File: config.mk
export PLATFORM = ihp-sg13g2
export DESIGN_NAME = data_memory_arbiter_flat
export DESIGN_NICKNAME = d
export VERILOG_FILES = /design/src/rtl/data_memory_arbiter_if.sv /design/src/rtl/data_memory_arbiter.sv /design/src/flat_wrapper.sv
export SDC_FILE = /design/constraint.sdc
export NUM_CORES = 1
export LEC_CHECK = 0
export BUFFER_PORTS_ARGS = -buffer_cell sg13g2_buf_2
export CAP_MARGIN = 15
export CORE_MARGIN = 22
export CORE_UTILIZATION = 35
export DETAILED_ROUTE_END_ITERATION = 12
export SYNTH_ARGS = -nofsm -noshare
export SYNTH_HDL_FRONTEND = slang
export SYNTH_SLANG_ARGS = --single-unit
File: constraint.sdc
create_clock -name clk -period 2.85 [get_ports clk]
set_clock_uncertainty 0.15 [all_clocks]
set_input_delay 0.57 -clock clk [delete_from_list [all_inputs] [get_ports clk]]
set_output_delay 0.57 -clock clk [all_outputs]
set_load 0.01 [all_outputs]
File: src/rtl/data_memory_arbiter_if.sv
// Bus bundle between the two requesters, the arbiter and the single-port data memory.
// Port 0 is the CPU load/store unit, port 1 the debug/DMA loader.
interface data_memory_arbiter_if #(
    parameter int ADDR_W = 9,
    parameter int DATA_W = 32
);
    logic              p0_req;
    logic              p0_we;
    logic [ADDR_W-1:0] p0_addr;
    logic [DATA_W-1:0] p0_wdata;
    logic [1:0]        p0_byte;
    logic              p0_sext;
    logic              p0_ack;
    logic              p0_err;
    logic [DATA_W-1:0] p0_rdata;

    logic              p1_req;
    logic              p1_we;
    logic [ADDR_W-1:0] p1_addr;
    logic [DATA_W-1:0] p1_wdata;
    logic [1:0]        p1_byte;
    logic              p1_sext;
    logic              p1_ack;
    logic              p1_err;
    logic [DATA_W-1:0] p1_rdata;

    logic              mem_we;
    logic [ADDR_W-1:0] mem_addr;
    logic [DATA_W-1:0] mem_wdata;
    logic [1:0]        mem_byte;
    logic [DATA_W-1:0] mem_rdata;

    // Requesters and memory model side
    modport master (
        output p0_req, p0_we, p0_addr, p0_wdata, p0_byte, p0_sext,
        input  p0_ack, p0_err, p0_rdata,
        output p1_req, p1_we, p1_addr, p1_wdata, p1_byte, p1_sext,
        input  p1_ack, p1_err, p1_rdata,
        input  mem_we, mem_addr, mem_wdata, mem_byte,
        output mem_rdata
    );

    // Arbiter side
    modport slave (
        input  p0_req, p0_we, p0_addr, p0_wdata, p0_byte, p0_sext,
        output p0_ack, p0_err, p0_rdata,
        input  p1_req, p1_we, p1_addr, p1_wdata, p1_byte, p1_sext,
        output p1_ack, p1_err, p1_rdata,
        output mem_we, mem_addr, mem_wdata, mem_byte,
        input  mem_rdata
    );
endinterface

File: src/rtl/data_memory_arbiter.sv
// Two-port round-robin arbiter/sequencer for the single-port data memory.
// One transaction every three cycles (IDLE grant, ACCESS, RESP). Load data is
// lane-aligned and sign/zero-extended; misaligned accesses are rejected
// without touching the memory.
module data_memory_arbiter #(
    parameter int ADDR_W = 9,
    parameter int DATA_W = 32
) (
    input  logic                 clk,
    input  logic                 rst,
    data_memory_arbiter_if.slave bus
);
    typedef enum logic [1:0] {
        IDLE   = 2'd0,
        ACCESS = 2'd1,
        RESP   = 2'd2
    } state_t;

    state_t state_reg, state_next;

    // Requests packed per port so grant and command selection index by port
    logic [1:0]        req_vec;
    logic [1:0]        we_vec;
    logic [1:0]        sext_vec;
    logic [ADDR_W-1:0] addr_vec  [2];
    logic [DATA_W-1:0] wdata_vec [2];
    logic [1:0]        byte_vec  [2];

    assign req_vec      = {bus.p1_req,  bus.p0_req};
    assign we_vec       = {bus.p1_we,   bus.p0_we};
    assign sext_vec     = {bus.p1_sext, bus.p0_sext};
    assign addr_vec[0]  = bus.p0_addr;
    assign addr_vec[1]  = bus.p1_addr;
    assign wdata_vec[0] = bus.p0_wdata;
    assign wdata_vec[1] = bus.p1_wdata;
    assign byte_vec[0]  = bus.p0_byte;
    assign byte_vec[1]  = bus.p1_byte;

    // Latched command; only sampled in the IDLE grant cycle
    logic              last_grant_reg;
    logic              cmd_we_reg;
    logic [ADDR_W-1:0] cmd_addr_reg;
    logic [DATA_W-1:0] cmd_wdata_reg;
    logic [1:0]        cmd_byte_reg;
    logic              cmd_sext_reg;
    logic              cmd_port_reg;
    logic              cmd_err_reg;

    logic              grant_valid;
    logic              grant_port;
    logic [ADDR_W-1:0] sel_addr;
    logic [1:0]        sel_byte;
    logic              sel_err;

    assign grant_valid = |req_vec;

    // Grant: a lone requester wins; on a tie the port not served last wins
    always_comb begin
        grant_port = req_vec[1];
        if (req_vec == 2'b11) begin
            grant_port = ~last_grant_reg;
        end
    end

    assign sel_addr = addr_vec[grant_port];
    assign sel_byte = byte_vec[grant_port];

    // Misalignment: word needs addr[1:0]==0, half needs addr[0]==0, bytes always fine
    always_comb begin
        sel_err = 1'b0;
        if (sel_byte[1] == 1'b0) begin
            sel_err = (sel_addr[1:0] != 2'b00);
        end else if (sel_byte == 2'b10) begin
            sel_err = sel_addr[0];
        end
    end

    // FSM next state: IDLE -> ACCESS -> RESP -> IDLE
    always_comb begin
        state_next = state_reg;
        case (state_reg)
            IDLE:    if (grant_valid) state_next = ACCESS;
            ACCESS:  state_next = RESP;
            RESP:    state_next = IDLE;
            default: state_next = IDLE;
        endcase
    end

    // FSM state register; reset aborts any transaction in flight
    always_ff @(posedge clk or posedge rst) begin
        if (rst) begin
            state_reg <= IDLE;
        end else begin
            state_reg <= state_next;
        end
    end

    // Command capture and round-robin pointer update on a grant
    always_ff @(posedge clk or posedge rst) begin
        if (rst) begin
            last_grant_reg <= 1'b1;
            cmd_we_reg     <= 1'b0;
            cmd_addr_reg   <= '0;
            cmd_wdata_reg  <= '0;
            cmd_byte_reg   <= 2'b00;
            cmd_sext_reg   <= 1'b0;
            cmd_port_reg   <= 1'b0;
            cmd_err_reg    <= 1'b0;
        end else if (state_reg == IDLE && grant_valid) begin
            last_grant_reg <= grant_port;
            cmd_we_reg     <= we_vec[grant_port];
            cmd_addr_reg   <= sel_addr;
            cmd_wdata_reg  <= wdata_vec[grant_port];
            cmd_byte_reg   <= sel_byte;
            cmd_sext_reg   <= sext_vec[grant_port];
            cmd_port_reg   <= grant_port;
            cmd_err_reg    <= sel_err;
        end
    end

    // Load extraction: pick the addressed lane and extend to a full word
    logic [15:0]       half_lane;
    logic [7:0]        byte_lane;
    logic [DATA_W-1:0] load_word;

    always_comb begin
        half_lane = bus.mem_rdata[15:0];
        byte_lane = bus.mem_rdata[7:0];
        load_word = bus.mem_rdata;
        if (cmd_addr_reg[1]) begin
            half_lane = bus.mem_rdata[31:16];
        end
        case (cmd_addr_reg[1:0])
            2'b00:   byte_lane = bus.mem_rdata[7:0];
            2'b01:   byte_lane = bus.mem_rdata[15:8];
            2'b10:   byte_lane = bus.mem_rdata[23:16];
            default: byte_lane = bus.mem_rdata[31:24];
        endcase
        case (cmd_byte_reg)
            2'b10:   load_word = {{(DATA_W-16){cmd_sext_reg & half_lane[15]}}, half_lane};
            2'b11:   load_word = {{(DATA_W-8){cmd_sext_reg & byte_lane[7]}}, byte_lane};
            default: load_word = bus.mem_rdata;
        endcase
    end

    logic [1:0] ack_vec;

    genvar gi;
    generate
        for (gi = 0; gi < 2; gi++) begin : g_port
            logic [DATA_W-1:0] rdata_reg;

            // Per-port load result, updated only by a good load to this port
            always_ff @(posedge clk or posedge rst) begin
                if (rst) begin
                    rdata_reg <= '0;
                end else if (state_reg == ACCESS && cmd_port_reg == 1'(gi)
                             && !cmd_we_reg && !cmd_err_reg) begin
                    rdata_reg <= load_word;
                end
            end

            assign ack_vec[gi] = (state_reg == RESP) && (cmd_port_reg == 1'(gi));
        end
    endgenerate

    assign bus.p0_ack   = ack_vec[0];
    assign bus.p0_err   = ack_vec[0] & cmd_err_reg;
    assign bus.p0_rdata = g_port[0].rdata_reg;
    assign bus.p1_ack   = ack_vec[1];
    assign bus.p1_err   = ack_vec[1] & cmd_err_reg;
    assign bus.p1_rdata = g_port[1].rdata_reg;

    // Memory side is driven from the command registers in every state;
    // the write strobe exists only in ACCESS and never for a rejected access.
    assign bus.mem_we    = (state_reg == ACCESS) & cmd_we_reg & ~cmd_err_reg;
    assign bus.mem_addr  = cmd_addr_reg;
    assign bus.mem_wdata = cmd_wdata_reg;
    assign bus.mem_byte  = cmd_byte_reg;
endmodule

File: src/flat_wrapper.sv
// flat-port wrapper written by rule: the top's interface ports become plain ports
module data_memory_arbiter_flat 
#(
    parameter int ADDR_W = 9,
    parameter int DATA_W = 32
)
  (clk, rst, bus_p0_req, bus_p0_we, bus_p0_addr, bus_p0_wdata, bus_p0_byte, bus_p0_sext, bus_p0_ack, bus_p0_err, bus_p0_rdata, bus_p1_req, bus_p1_we, bus_p1_addr, bus_p1_wdata, bus_p1_byte, bus_p1_sext, bus_p1_ack, bus_p1_err, bus_p1_rdata, bus_mem_we, bus_mem_addr, bus_mem_wdata, bus_mem_byte, bus_mem_rdata);
  data_memory_arbiter_if #(.ADDR_W(ADDR_W), .DATA_W(DATA_W)) bus_i ();
  input  logic clk;
  input  logic rst;
  input wire logic [$bits(bus_i.p0_req)-1:0] bus_p0_req;
  input wire logic [$bits(bus_i.p0_we)-1:0] bus_p0_we;
  input wire logic [$bits(bus_i.p0_addr)-1:0] bus_p0_addr;
  input wire logic [$bits(bus_i.p0_wdata)-1:0] bus_p0_wdata;
  input wire logic [$bits(bus_i.p0_byte)-1:0] bus_p0_byte;
  input wire logic [$bits(bus_i.p0_sext)-1:0] bus_p0_sext;
  output wire logic [$bits(bus_i.p0_ack)-1:0] bus_p0_ack;
  output wire logic [$bits(bus_i.p0_err)-1:0] bus_p0_err;
  output wire logic [$bits(bus_i.p0_rdata)-1:0] bus_p0_rdata;
  input wire logic [$bits(bus_i.p1_req)-1:0] bus_p1_req;
  input wire logic [$bits(bus_i.p1_we)-1:0] bus_p1_we;
  input wire logic [$bits(bus_i.p1_addr)-1:0] bus_p1_addr;
  input wire logic [$bits(bus_i.p1_wdata)-1:0] bus_p1_wdata;
  input wire logic [$bits(bus_i.p1_byte)-1:0] bus_p1_byte;
  input wire logic [$bits(bus_i.p1_sext)-1:0] bus_p1_sext;
  output wire logic [$bits(bus_i.p1_ack)-1:0] bus_p1_ack;
  output wire logic [$bits(bus_i.p1_err)-1:0] bus_p1_err;
  output wire logic [$bits(bus_i.p1_rdata)-1:0] bus_p1_rdata;
  output wire logic [$bits(bus_i.mem_we)-1:0] bus_mem_we;
  output wire logic [$bits(bus_i.mem_addr)-1:0] bus_mem_addr;
  output wire logic [$bits(bus_i.mem_wdata)-1:0] bus_mem_wdata;
  output wire logic [$bits(bus_i.mem_byte)-1:0] bus_mem_byte;
  input wire logic [$bits(bus_i.mem_rdata)-1:0] bus_mem_rdata;
  assign bus_i.p0_req = bus_p0_req;
  assign bus_i.p0_we = bus_p0_we;
  assign bus_i.p0_addr = bus_p0_addr;
  assign bus_i.p0_wdata = bus_p0_wdata;
  assign bus_i.p0_byte = bus_p0_byte;
  assign bus_i.p0_sext = bus_p0_sext;
  assign bus_p0_ack = bus_i.p0_ack;
  assign bus_p0_err = bus_i.p0_err;
  assign bus_p0_rdata = bus_i.p0_rdata;
  assign bus_i.p1_req = bus_p1_req;
  assign bus_i.p1_we = bus_p1_we;
  assign bus_i.p1_addr = bus_p1_addr;
  assign bus_i.p1_wdata = bus_p1_wdata;
  assign bus_i.p1_byte = bus_p1_byte;
  assign bus_i.p1_sext = bus_p1_sext;
  assign bus_p1_ack = bus_i.p1_ack;
  assign bus_p1_err = bus_i.p1_err;
  assign bus_p1_rdata = bus_i.p1_rdata;
  assign bus_mem_we = bus_i.mem_we;
  assign bus_mem_addr = bus_i.mem_addr;
  assign bus_mem_wdata = bus_i.mem_wdata;
  assign bus_mem_byte = bus_i.mem_byte;
  assign bus_i.mem_rdata = bus_mem_rdata;
  data_memory_arbiter #(.ADDR_W(ADDR_W), .DATA_W(DATA_W)) u_core (.clk(clk), .rst(rst), .bus(bus_i));
endmodule
Yosys cells after proc, flatten, opt, wreduce, memory -nomap -nowiden:

Index checks and enable logic that the tools add are counted.

* reductions and logical operators: 15
* equality and inequality tests: 9
* $lt $le $gt $ge: 2
* bitwise operators: 10
* muxes and demuxes: 21

Operators with widths (number)
* $mux 32: 3
* $pmux 32 s2: 1
* $mux 9: 3
* $pmux 8 s3: 1
* $mux 16: 1
* $eq 2x2->1 const B: 6
* $logic_and 1x1->1: 9
* $mux 2: 4
* $mux 1: 7
* $and 1x1->1: 6
* $eq 2x1->1 const B: 2
* $logic_not 2->1: 2
* $pmux 2 s2: 1
* $not 1->1: 3
* $ge 2x2->1 const B: 1
* $logic_not 1->1: 2
* $lt 1x2->1 const B: 1
* $ne 2x1->1 const B: 1
* $not 1->2: 1
* $reduce_bool 2->1: 1
* $reduce_or 2->1: 1

* flip-flop bits (word level): 114
* word-level logic and storage cells: 68

Longest topological paths before layout:

Gate-level depths: netlist (run 1).

* depth after elaboration: 9
* depth in mapped cells: 7

Worst setup path after synthesis (run 1):

OpenSTA, ideal clock, no wires.

* path kind: input to register
* start: input port bus_mem_rdata[7]
* end: register u_core.g_port[0].rdata_reg[29] (netlist: u_core.bus.p0_rdata[29])
* data required time: 2573 ps
* buffers on the path: 2
* data arrival time: 1153 ps
* setup time: 127 ps
* cell stages on the path: 6
* slack: 1420 ps
* cell sequence: mux2_1 -> and4_1 -> o21ai_1 -> buf_8 -> buf_16 -> a22oi_1

* word-level cells in the longest chain between the ends: 3

RTL lines
* start, declared: line flat_wrapper.sv:33 `input wire logic [$bits(bus_i.mem_rdata)-1:0] bus_mem_rdata;`
* $pmux 8 s3: line data_memory_arbiter.sv:133 `case (cmd_addr_reg[1:0])`
* $and 1x1->1: line data_memory_arbiter.sv:141 `2'b11: load_word = {{(DATA_W-8){cmd_sext_reg & byte_lane[7]}}, byte_lane};`
* $pmux 32 s2: line data_memory_arbiter.sv:139 `case (cmd_byte_reg)`
* end signal, assigned: line data_memory_arbiter.sv:159 `rdata_reg <= load_word;`
* end, declared: line data_memory_arbiter.sv:151 `logic [DATA_W-1:0] rdata_reg;`

No other way between the ends.
A chain may end at the register's enable or synchronous reset.

Worst setup path in the final report (run 1):

* start: register u_core.cmd_addr_reg[1] (netlist: u_core.bus.mem_addr[1])
* end: register u_core.g_port[0].rdata_reg[18] (netlist: u_core.bus.p0_rdata[18])

* word-level cells in the longest chain between the ends: 4
* elaborated cells on any way between the ends: 8
* classes of those cells: 2 x eq/ne; 3 x mux; 2 x bitwise; 1 x reduce/logical

RTL lines
* start, declared: line data_memory_arbiter.sv:42 `logic [ADDR_W-1:0] cmd_addr_reg;`
* start signal, assigned: line data_memory_arbiter.sv:112 `cmd_addr_reg <= sel_addr;`
* $eq 2x2->1, or another cell as far along: line data_memory_arbiter.sv:133
* $pmux 8 s3: line data_memory_arbiter.sv:133
* $and 1x1->1: line data_memory_arbiter.sv:141
* $pmux 32 s2 *: line data_memory_arbiter.sv:139

Every way passes the cells marked *; elsewhere a longest branch is shown, timed or not.

==> run_results.csv, run 1 <==
group,metric,value,unit
timing,drv_fanout,1,
logic_synthesis,synthMuxAreaShare,2.142,%
pwr,power,8.056,mW
routing,route.metal4.wl,197,µm
timing,setup_violations,0,
clock_network,root_buffer,"buf_8",
timing,grt_setup_unrepaired,"false",
logic_synthesis,synth_comb_area_leader,"compound AO/OA/AOI/OAI gates",
routing,wl_per_cell,30.36,µm
pwr,power.density,584.6,nW/µm²
timing,finalHoldViolCount,0,
floorplanning,well_tap_count,0,
timing,fin_crit_sh,60.06,%
setup_path,reg2regPathDepth,7,
global_route,grt_max_degree,17,
routing,drc,0,
pwr,switching_share,27.48,%
setup_path,path_max_fanout,8,
place,postPlaceCellArea,12200,µm²
timing,maxSlewHeadroom,85.49,%
pwr,power_leakage,1050,nW
setup_path,critical_path_arrival,1.80,ns
logic_synthesis,syn_nets,729,
worst_hold_path,hold_class,"register to register",
finish,drive_gt1_share,31.75,%
logic_synthesis,synth.yosys.seq_area_share,54.50,%
clock_network,numCtsBuffers,49,
clock_network,htreeDepth,5,
clock_network,cts_resized,0,
clock_network,ctsHoldBuffers,0,
logic_synthesis,synth_most_common_cell,"dfrbpq_1",
setup_path,cp_common_cell,"buf_1",
clock_network,clock-sinks,114,
finish,finish.utilization,47.42,%
clock_network,insertion_delay,0.37,ns
routing,drt_iter0_drc,175,
pwr,switchingPower,2.214,mW
setup_path,crit_type,"register to register",
pwr,combPwrFrac,27.0,%
floorplanning,core,29070,µm²
logic_synthesis,yosys-top-cells-area,"dfrbpq_1, a22oi_1, o21ai_1, inv_1, nor2b_1",
routing,vias,5145,
floorplanning,die_w,215.1,µm
finish,syn2layout_area_growth,34.44,%
clock_network,clk_pin_slew_worst_paths,0.02,ns
place,dpl.cell_count,863,
timing,period_minus_slack,1.712,ns
finish,finalNetCount,1040,
timing,fin_setup_tns,0,ns
setup_path,path_cells,"buf_1 -> mux2_1 -> and4_1 -> o21ai_1 -> buf_1 -> buf_1 -> a22oi_1",
routing,wirelength,28120,µm
setup_path,worst_ep_required_time,2.94,ns
global_route,grt_pass1_vias,5549,
logic_synthesis,synthSimpleGateAreaFrac,12.62,%
place,gp_congestion,0.6218,
place,preCtsSetupSlack,0.8986,ns
place,numPortBuffers,237,
worst_hold_path,min_to,"u_core.bus.p1_rdata[4]$_DFFE_PP0P_",
setup_path,worst_path_max_delay_cell,"o21ai_1",
timing,tightest_slew,0.3639,ns
timing,maxSlewViolCount,0,
logic_synthesis,synth_cells,603,
floorplanning,dieArea,46290,µm²
logic_synthesis,syn_avg_cell_area,17.00,µm²
setup_path,r2r_setup_slack,1.14,ns
global_route,antenna_found_initial,0,
pwr,cellInternalPower,5.841,mW
clock_network,cts_tree,"built",
logic_synthesis,synth_compound_area_share,18.41,%
logic_synthesis,syn_area,10250,µm²
logic_synthesis,postSynthRegisterBits,114,
timing,fin_hold_ws,0.1294,ns
floorplanning,io_pins,238,
logic_synthesis,synth_top_area_share,54.50,%
global_route,grt_pass1_wl,40730,µm
setup_path,r2r-end,"u_core.bus.p0_rdata[18]$_DFFE_PP0P_",
finish,fillers,1740,
logic_synthesis,synthTopCellsByCount,"dfrbpq_1, inv_1, a22oi_1",
floorplanning,rows,45,
setup_path,r2r_start,"u_core.bus.mem_addr[1]$_DFFE_PP0P_",
pwr,clockPowerShare,29.2,%
clock_network,cts_max_path_buffers,3,
outcome,outcome,"complete, but fails checks",
flow_run,cap_viol_max_count,0,
global_route,grtUsageTotal,8.123,%
pwr,seqPwrFrac,43.8,%
logic_synthesis,ys.flop_type,"dfrbpq_1",
setup_path,worstSetupStartpointType,"register",
timing,setup_slack,1.138,ns
worst_hold_path,min_from,"u_core.bus.p1_rdata[4]$_DFFE_PP0P_",
finish,final-seq-area,5585,µm²
worst_hold_path,holdPathStages,2,
clock_network,post-cts-setup-buffers,0,
finish,multi_input_area,3404,µm²
outcome,violations,"max-fanout violations",
finish,antenna_cells,0,
pwr,peakVddDrop,8764,µV
timing,fmax,0.5842,GHz
routing,vias_per_cell,5.556,
setup_path,end_kind,"register",
global_route,grt_overflow,0,
logic_synthesis,yosysUniqueCellTypes,26,
routing,dr.pass1.iters,4,
setup_path,cp_slowest_stage_delay,0.26,ns
routing,wl_metal2,13540,µm
floorplanning,initial_utilization,35.27,%
logic_synthesis,synth-xor-area-share,0,%
place,hpwlAfterDp,22900,µm
routing,metal3_length,14380,µm
routing,ant_nets,0,
finish,fin_area,13780,µm²
floorplanning,die_h,215.1,µm
logic_synthesis,synth_warnings,1,
logic_synthesis,yosysTopAreaCell,"dfrbpq_1",
finish,fin_cells,926,
-- critical path: cells and delay by family (launching register included) --
| family | cells | cell delay (ns) |
|---|---|---|
| buffers and inverters | 3 | 0.57 |
| AOI/OAI and AO/OA | 2 | 0.33 |
| DFF | 1 | 0.21 |
| muxes | 1 | 0.19 |
| and+or+nand+nor | 1 | 0.11 |
-- cell families after synthesis --
family,count (synthesis)
buf+inv,147
flops,114
simple gates,150
compound gates,180
mux,12
-- final cells by class --
type	count	share of cell area, %
flip-flops and latches	114	40.52
multi-input cells	342	24.70
repair buffers	309	19.40
clock buffers	49	10.91
inverters	98	3.910
clock inverters	14	0.5529
-- cell usage in the layout, fill, tap and decap left out, drive strengths merged --
master	instances
nor2b	42
nand2	29
nand3	3
a221oi	15
nor3	1
nor4	2
and4	1
dfrbpq	114
nand2b	11
o21ai	62
and2	21
and3	4
a21oi	8
buf	358
inv	112
a22oi	93
mux2	12
a21o	2
nor2	36
-- power groups by stage --
stage          Clock [mW]  Sequential, mW  Combinational, mW
2_1_floorplan           0            3.61               1.25
3_3_place_gp            0            3.54               2.19
3_5_place_dp            0            3.54               2.21
4_1_cts              2.37            3.54               2.21
5_1_grt              2.47            3.59               2.42
6_report             2.35            3.53               2.18
-- layer usage --
layer	vias up	global-route usage, %	share of wire [%]
Metal1	2755	-	-
Metal2	2345	17.98	48
Metal3	45	14.77	51
Metal4	0	0.03901	0.70
Metal5	-	0	0
-- worst max path at each step --
stage / startpoint / endpoint / slack [ns] / depth (start not counted)
6_report: u_core.bus.mem_addr[1]$_DFFE_PP0P_ / u_core.bus.p0_rdata[18]$_DFFE_PP0P_ / 1.14 / 7
5_1_grt: u_core.bus.mem_addr[1]$_DFFE_PP0P_ / u_core.bus.p1_rdata[18]$_DFFE_PP0P_ / 0.98 / 7
4_1_cts: u_core.bus.mem_addr[1]$_DFFE_PP0P_ / u_core.bus.p1_rdata[18]$_DFFE_PP0P_ / 1.14 / 7
3_5_place_dp: bus_p0_req / u_core.bus.mem_wdata[29]$_DFFE_PP0P_ / 0.90 / 7
3_3_place_gp: bus_mem_rdata[23] / u_core.bus.p1_rdata[18]$_DFFE_PP0P_ / 0.92 / 7
2_1_floorplan: rst / u_core.bus.mem_addr[0]$_DFFE_PP0P_ / 0.92 / 1
No activity file was read; power rests on OpenSTA's default activity.
==> run 2: changes to the inputs <==
ABC_AREA = 1   (was default)
clock period = 1.4 ns   (was 2.85 ns; I/O delays follow)
==> run_results.csv, run 2 <==
group,metric,value,unit
routing,metal3_length,16270,µm
routing,wl_metal2,15560,µm
clock_network,clock-sinks,114,
setup_path,critical_path_arrival,0.95,ns
routing,drc,0,
timing,grt_setup_unrepaired,"true",
floorplanning,dieArea,47230,µm²
logic_synthesis,synth_warnings,1,
timing,period_minus_slack,1.377,ns
routing,route.metal4.wl,1441,µm
outcome,violations,"max-fanout violations",
logic_synthesis,synth_most_common_cell,"nand2_1",
global_route,antenna_found_initial,0,
global_route,grtUsageTotal,9.348,%
logic_synthesis,yosys-top-cells-area,"dfrbpq_1, nand2_1, nand3_1, buf_8, o21ai_1",
setup_path,worst_ep_required_time,0.97,ns
finish,layout_commonest_cell,"nand2_1",
timing,drv_fanout,1,
clock_network,insertion_delay,0.38,ns
logic_synthesis,syn_area,10510,µm²
clock_network,clk_pin_slew_worst_paths,0.02,ns
logic_synthesis,synth.yosys.seq_area_share,53.12,%
setup_path,end_kind,"output port",
floorplanning,rows,45,
setup_path,path_max_fanout,4,
logic_synthesis,syn_avg_cell_area,16.18,µm²
pwr,cellInternalPower,12.31,mW
pwr,power.density,1080,nW/µm²
timing,fin_crit_sh,98.36,%
logic_synthesis,yosysUniqueCellTypes,29,
floorplanning,io_pins,238,
pwr,power,17.08,mW
routing,wirelength,33300,µm
setup_path,crit_type,"register to output port",
timing,tightest_slew,0.2954,ns
setup_path,worstSetupStartpointType,"register",
routing,vias,6114,
global_route,grt_pass1_wl,48670,µm
finish,drive_gt1_share,33.03,%
place,gp_congestion,0.6303,
place,preCtsSetupSlack,-0.06902,ns
routing,dr.pass1.iters,4,
logic_synthesis,synthTopCellsByCount,"nand2_1, dfrbpq_1, nand3_1",
timing,maxSlewViolCount,0,
global_route,grt_overflow,0,
floorplanning,core,29390,µm²
finish,multi_input_area,3848,µm²
pwr,switching_share,27.89,%
pwr,clockPowerShare,27.9,%
place,hpwlAfterDp,23410,µm
timing,fmax,0.7262,GHz
timing,finalHoldViolCount,0,
clock_network,root_buffer,"buf_8",
pwr,power_leakage,997.6,nW
finish,final_cell_mix,"nand2_1, buf_2, dfrbpq_1, dlygate4sd3_1, nand3_1",
logic_synthesis,postSynthRegisterBits,114,
pwr,switchingPower,4.762,mW
finish,final-seq-area,5588,µm²
logic_synthesis,yosysTopAreaCell,"dfrbpq_1",
clock_network,numCtsBuffers,49,
pwr,seqPwrFrac,42.1,%
clock_network,cts_tree,"built",
routing,vias_per_cell,5.594,
logic_synthesis,synth_top_area_share,53.12,%
global_route,grt_pass1_vias,6439,
timing,maxSlewHeadroom,88.22,%
finish,antenna_cells,0,
floorplanning,well_tap_count,0,
flow_run,cap_viol_max_count,0,
logic_synthesis,synth_cells,650,
pwr,combPwrFrac,30.0,%
routing,ant_nets,0,
global_route,grt_max_degree,17,
logic_synthesis,ys.flop_type,"dfrbpq_1",
outcome,outcome,"complete, but fails checks",
logic_synthesis,syn_nets,776,
clock_network,htreeDepth,5,
floorplanning,die_w,217.3,µm
worst_hold_path,hold_class,"primary input to register",
timing,setup_slack,0.02298,ns
finish,syn2layout_area_growth,50.32,%
routing,wl_per_cell,30.47,µm
floorplanning,initial_utilization,35.77,%
pwr,peakVddDrop,13340,µV
place,numPortBuffers,237,
clock_network,cts_max_path_buffers,3,
floorplanning,die_h,217.3,µm
routing,drt_iter0_drc,360,
finish,finalNetCount,1207,
timing,setup_violations,0,
finish,fillers,1601,
run 2: cell types whose count changed after synthesis, moves of 29 or more:
cell | previous run | this run
nor2b_1 | 42 | 0
nand2_1 | 29 | 292
a22oi_1 | 93 | 15
nand3_1 | 3 | 59
o21ai_1 | 62 | 33
inv_1 | 96 | 38
run 2: area by class of cell:
cell class	instances	share of cell area, %
Clock buffer	49	9.517
Clock inverter	14	0.4822
Inverter	44	1.837
Multi-Input combinational cell	456	24.35
Sequential cell	114	35.36
Timing Repair Buffer	416	28.46
run 2: stage by stage:
step | util [%] | setup TNS (ns) | cells | hold WS, ns | instance area (µm²)
after CTS | 53.46 | 0 | 1085 | 0.01435 | 15710
after floorplan | - | 0 | 650 | 0.1212 | 10520
final | 53.77 | 0 | 1093 | 0.02801 | 15810
after global routing | 53.77 | -0.05264 | 1093 | 0.0009566 | 15810
after global placement | 43.22 | 0 | 933 | 0.1344 | 12700
after detailed placement | 43.31 | -0.7597 | 937 | 0.1337 | 12730
run 2: kinds of logic after synthesis:
group / share of synthesized area, %
flops: 53.12
xor+xnor: 0.2761
compound gates: 5.344
simple gates: 28.22
buf+inv: 10.63
mux: 2.416
run 2: timing repair:
action                                  4_1_cts  5_1_grt
gates resized for setup                       6       11
endpoints found under the hold margin        42        0
cloned                                        0        0
endpoints found under the setup margin        5       47
setup buffers                                 2        8
pin swaps                                     3        2
hold buffers                                 83        0
run 2: routing by layer:
layer | vias to the layer above | global-route usage (%) | share of wire (%)
Metal5 | - | 0 | 0.11
Metal4 | 11 | 0.5784 | 4.3
Metal3 | 221 | 16.04 | 49
Metal2 | 2847 | 21.38 | 47
Metal1 | 3035 | - | -
run 2: worst paths after layout:
| kind | from | end | slack (ns) | depth (start not counted) |
|---|---|---|---|---|
| hold reg to reg | u_core.bus.p1_rdata[27]$_DFFE_PP0P_ | u_core.bus.p1_rdata[27]$_DFFE_PP0P_ | 0.14 | 2 |
| setup / recovery | u_core.state_reg[1]$_DFFE_PP0P_ | bus_p1_err | 0.02 | 4 |
| hold / removal | bus_p1_addr[0] | u_core.bus.mem_addr[0]$_DFFE_PP0P_ | 0.03 | 3 |
| min in group asynchronous | rst | u_core.state_reg[1]$_DFFE_PP0P_ | 0.08 | 3 |
| setup reg to reg | u_core.bus.mem_addr[1]$_DFFE_PP0P_ | u_core.bus.p1_rdata[2]$_DFFE_PP0P_ | 0.05 | 9 |
| max in group asynchronous | rst | u_core.bus.mem_addr[2]$_DFFE_PP0P_ | 0.66 | 4 |
run 2: worst max-delay path, stage by stage (launching register included):
cell	delay, ns
dfrbpq_2	0.21
inv_4	0.04
nor3_2	0.14
and2_1	0.12
buf_2	0.08
run 2: power groups by stage:
stage,combinational [mW],clock [mW],sequential (mW)
global route,5.62,5.02,7.32
detailed placement,4.80,0,7.17
floorplan,2.72,0,7.33
CTS,4.98,4.80,7.18
global placement,4.73,0,7.18
finish,5.12,4.77,7.18
==> run 3: changes to the inputs <==
clock period = 1.3 ns   (was 1.4 ns; I/O delays follow)
==> run_results.csv, run 3 (synthesis results as in run 2) <==
group,metric,value,unit
timing,maxSlewHeadroom,92.35,%
timing,setup_violations,8,
setup_path,reg2regPathDepth,9,
routing,route.metal4.wl,1028,µm
routing,drt_iter0_drc,307,
routing,metal3_length,16220,µm
finish,final_cell_mix,"nand2_1, buf_2, dfrbpq_1, dlygate4sd3_1, nand3_1",
clock_network,htreeDepth,5,
timing,setup_slack,-0.05663,ns
setup_path,worst_ep_required_time,0.89,ns
global_route,grtUsageTotal,9.238,%
floorplanning,initial_utilization,35.77,%
global_route,grt_overflow,0,
setup_path,path_cells,"inv_2 -> nor3_2 -> and2_1 -> buf_2",
flow_run,cap_viol_max_count,0,
worst_hold_path,min_from,"bus_p1_byte[0]",
setup_path,crit_start,"u_core.state_reg[1]$_DFFE_PP0P_",
finish,syn2layout_area_growth,53.84,%
setup_path,worstSetupStartpointType,"register",
global_route,grt_pass1_wl,48320,µm
setup_path,worst_path_max_delay_cell,"dfrbpq_2",
setup_path,r2r_start,"u_core.state_reg[1]$_DFFE_PP0P_",
timing,fin_hold_ws,0.02440,ns
setup_path,crit_type,"register to output port",
timing,grt_setup_unrepaired,"true",
place,dpl.cell_count,942,
floorplanning,die_w,217.3,µm
floorplanning,io_pins,238,
routing,wl_per_cell,29.90,µm
outcome,outcome,"complete, but fails checks",
clock_network,clock-sinks,114,
clock_network,numCtsBuffers,49,
floorplanning,dieArea,47230,µm²
floorplanning,core,29390,µm²
finish,layout_commonest_cell,"nand2_1",
timing,fin_setup_tns,-0.1653,ns
routing,wl_metal2,15850,µm
timing,drv_fanout,1,
outcome,violations,"max-fanout violations, negative setup slack",
setup_path,crit_end,"bus_p1_err",
pwr,peakVddDrop,21290,µV
finish,fin_cells,1107,
setup_path,critical_path_arrival,0.95,ns
setup_path,critical_path_cell_count,4,
place,hpwlAfterDp,23370,µm
routing,dr.pass1.iters,5,
pwr,power.density,1157,nW/µm²
global_route,antenna_found_initial,0,
timing,finalHoldViolCount,0,
setup_path,crit_buf_inv,2,
setup_path,cp_slowest_stage_delay,0.18,ns
setup_path,path_max_fanout,2,
floorplanning,die_h,217.3,µm
global_route,grt_pass1_vias,6411,
clock_network,clk_pin_slew_worst_paths,0.02,ns
routing,ant_nets,0,
timing,maxSlewViolCount,0,
setup_path,crit_family,"simple AND/OR/NAND/NOR gates",
floorplanning,well_tap_count,0,
setup_path,r2r_setup_slack,0,ns
routing,vias,5983,
clock_network,cts_tree,"built",
finish,antenna_cells,0,
finish,drive_gt1_share,34.78,%
setup_path,end_kind,"output port",
pwr,power_leakage,988.5,nW
routing,drc,0,
clock_network,cts_max_path_buffers,3,
timing,fin_crit_sh,104.4,%
finish,finalNetCount,1221,
worst_hold_path,holdPathStages,5,
place,numPortBuffers,237,
floorplanning,rows,45,
routing,wirelength,33100,µm
global_route,grt_max_degree,17,
setup_path,r2r-end,"u_core.bus.mem_wdata[12]$_DFFE_PP0P_",
timing,fmax,0.7371,GHz
routing,vias_per_cell,5.405,
clock_network,insertion_delay,0.38,ns
timing,period_minus_slack,1.357,ns
worst_hold_path,hold_class,"primary input to register",
finish,fillers,1563,
place,gp_congestion,0.6325,
clock_network,root_buffer,"buf_8",
timing,tightest_slew,0.1918,ns
==> run 3: cell count changes in the layout (fill, tap and decap cells not counted), moves of 2 or more <==
cell / change
buf_1: -4
nand2_2: +2
buf_8: +9
nand2_1: -2
dfrbpq_1: -4
dfrbpq_2: +4
buf_4: +8
==> run 3: area by class of cell <==
class	instances	area, µm²	area share (%)
flip-flops and latches	114	5596	34.59
repair buffers	430	4850	29.98
multi-input cells	456	3865	23.89
clock buffers	49	1504	9.299
inverters	44	284.9	1.761
clock inverters	14	76.20	0.4711
==> run 3: where the power goes <==
group	switching (mW)	total (mW)	internal, mW
Combinational	3.10	5.87	2.77
Sequential	0.637	7.74	7.10
Clock	1.43	5.10	3.67
==> run 3: worst min-delay path by stage <==
stage / slack (ns) / end
final: 0.02 / u_core.bus.mem_byte[0]$_DFFE_PP0P_
after detailed placement: 0.13 / u_core.bus.p1_rdata[27]$_DFFE_PP0P_
after floorplan: 0.12 / u_core.state_reg[1]$_DFFE_PP0P_
after CTS: 0.009 / u_core.bus.mem_byte[0]$_DFFE_PP0P_
after global routing: 0.002 / u_core.bus.mem_byte[0]$_DFFE_PP0P_
after global placement: 0.13 / u_core.bus.p0_rdata[29]$_DFFE_PP0P_
==> run 3: worst register-to-register path: cells and delay by family (launching register included) <==
family          cells  stage delay (ns)
compound gates      1             0.09
buf+inv             4             0.42
flops               1             0.18
simple gates        4             0.34
==> run 3: repair_timing <==
item / 4_1_cts / 5_1_grt
pin swaps: 6 / 9
setup endpoints to repair: 6 / 105
endpoints found under the hold margin: 43 / 0
setup buffers: 7 / 11
resized for setup: 13 / 31
hold buffers: 84 / 0
==> run 3: routing by layer <==
layer   share of wire, %  vias up  global-route usage, %
Metal1                 -     3056                      -
Metal2                48     2770                  21.04
Metal3                49      157                  16.15
Metal4               3.1        0                 0.2799
Metal5                 0        -                      0
==> run 3: stage by stage <==
| step | power [mW] | worst slack [ns] | util, % | instance area (µm²) |
|---|---|---|---|---|
| 2_1_floorplan | 10.82 | 0.1017 | - | 10520 |
| 3_3_place_gp | 12.98 | 0.003888 | 43.73 | 12860 |
| 3_5_place_dp | 13.03 | -0.002931 | 43.73 | 12860 |
| 4_1_cts | 18.47 | -0.06054 | 54.21 | 15930 |
| 5_1_grt | 19.68 | -0.1030 | 55.03 | 16180 |
| 6_report | 18.71 | -0.05663 | 55.03 | 16180 |
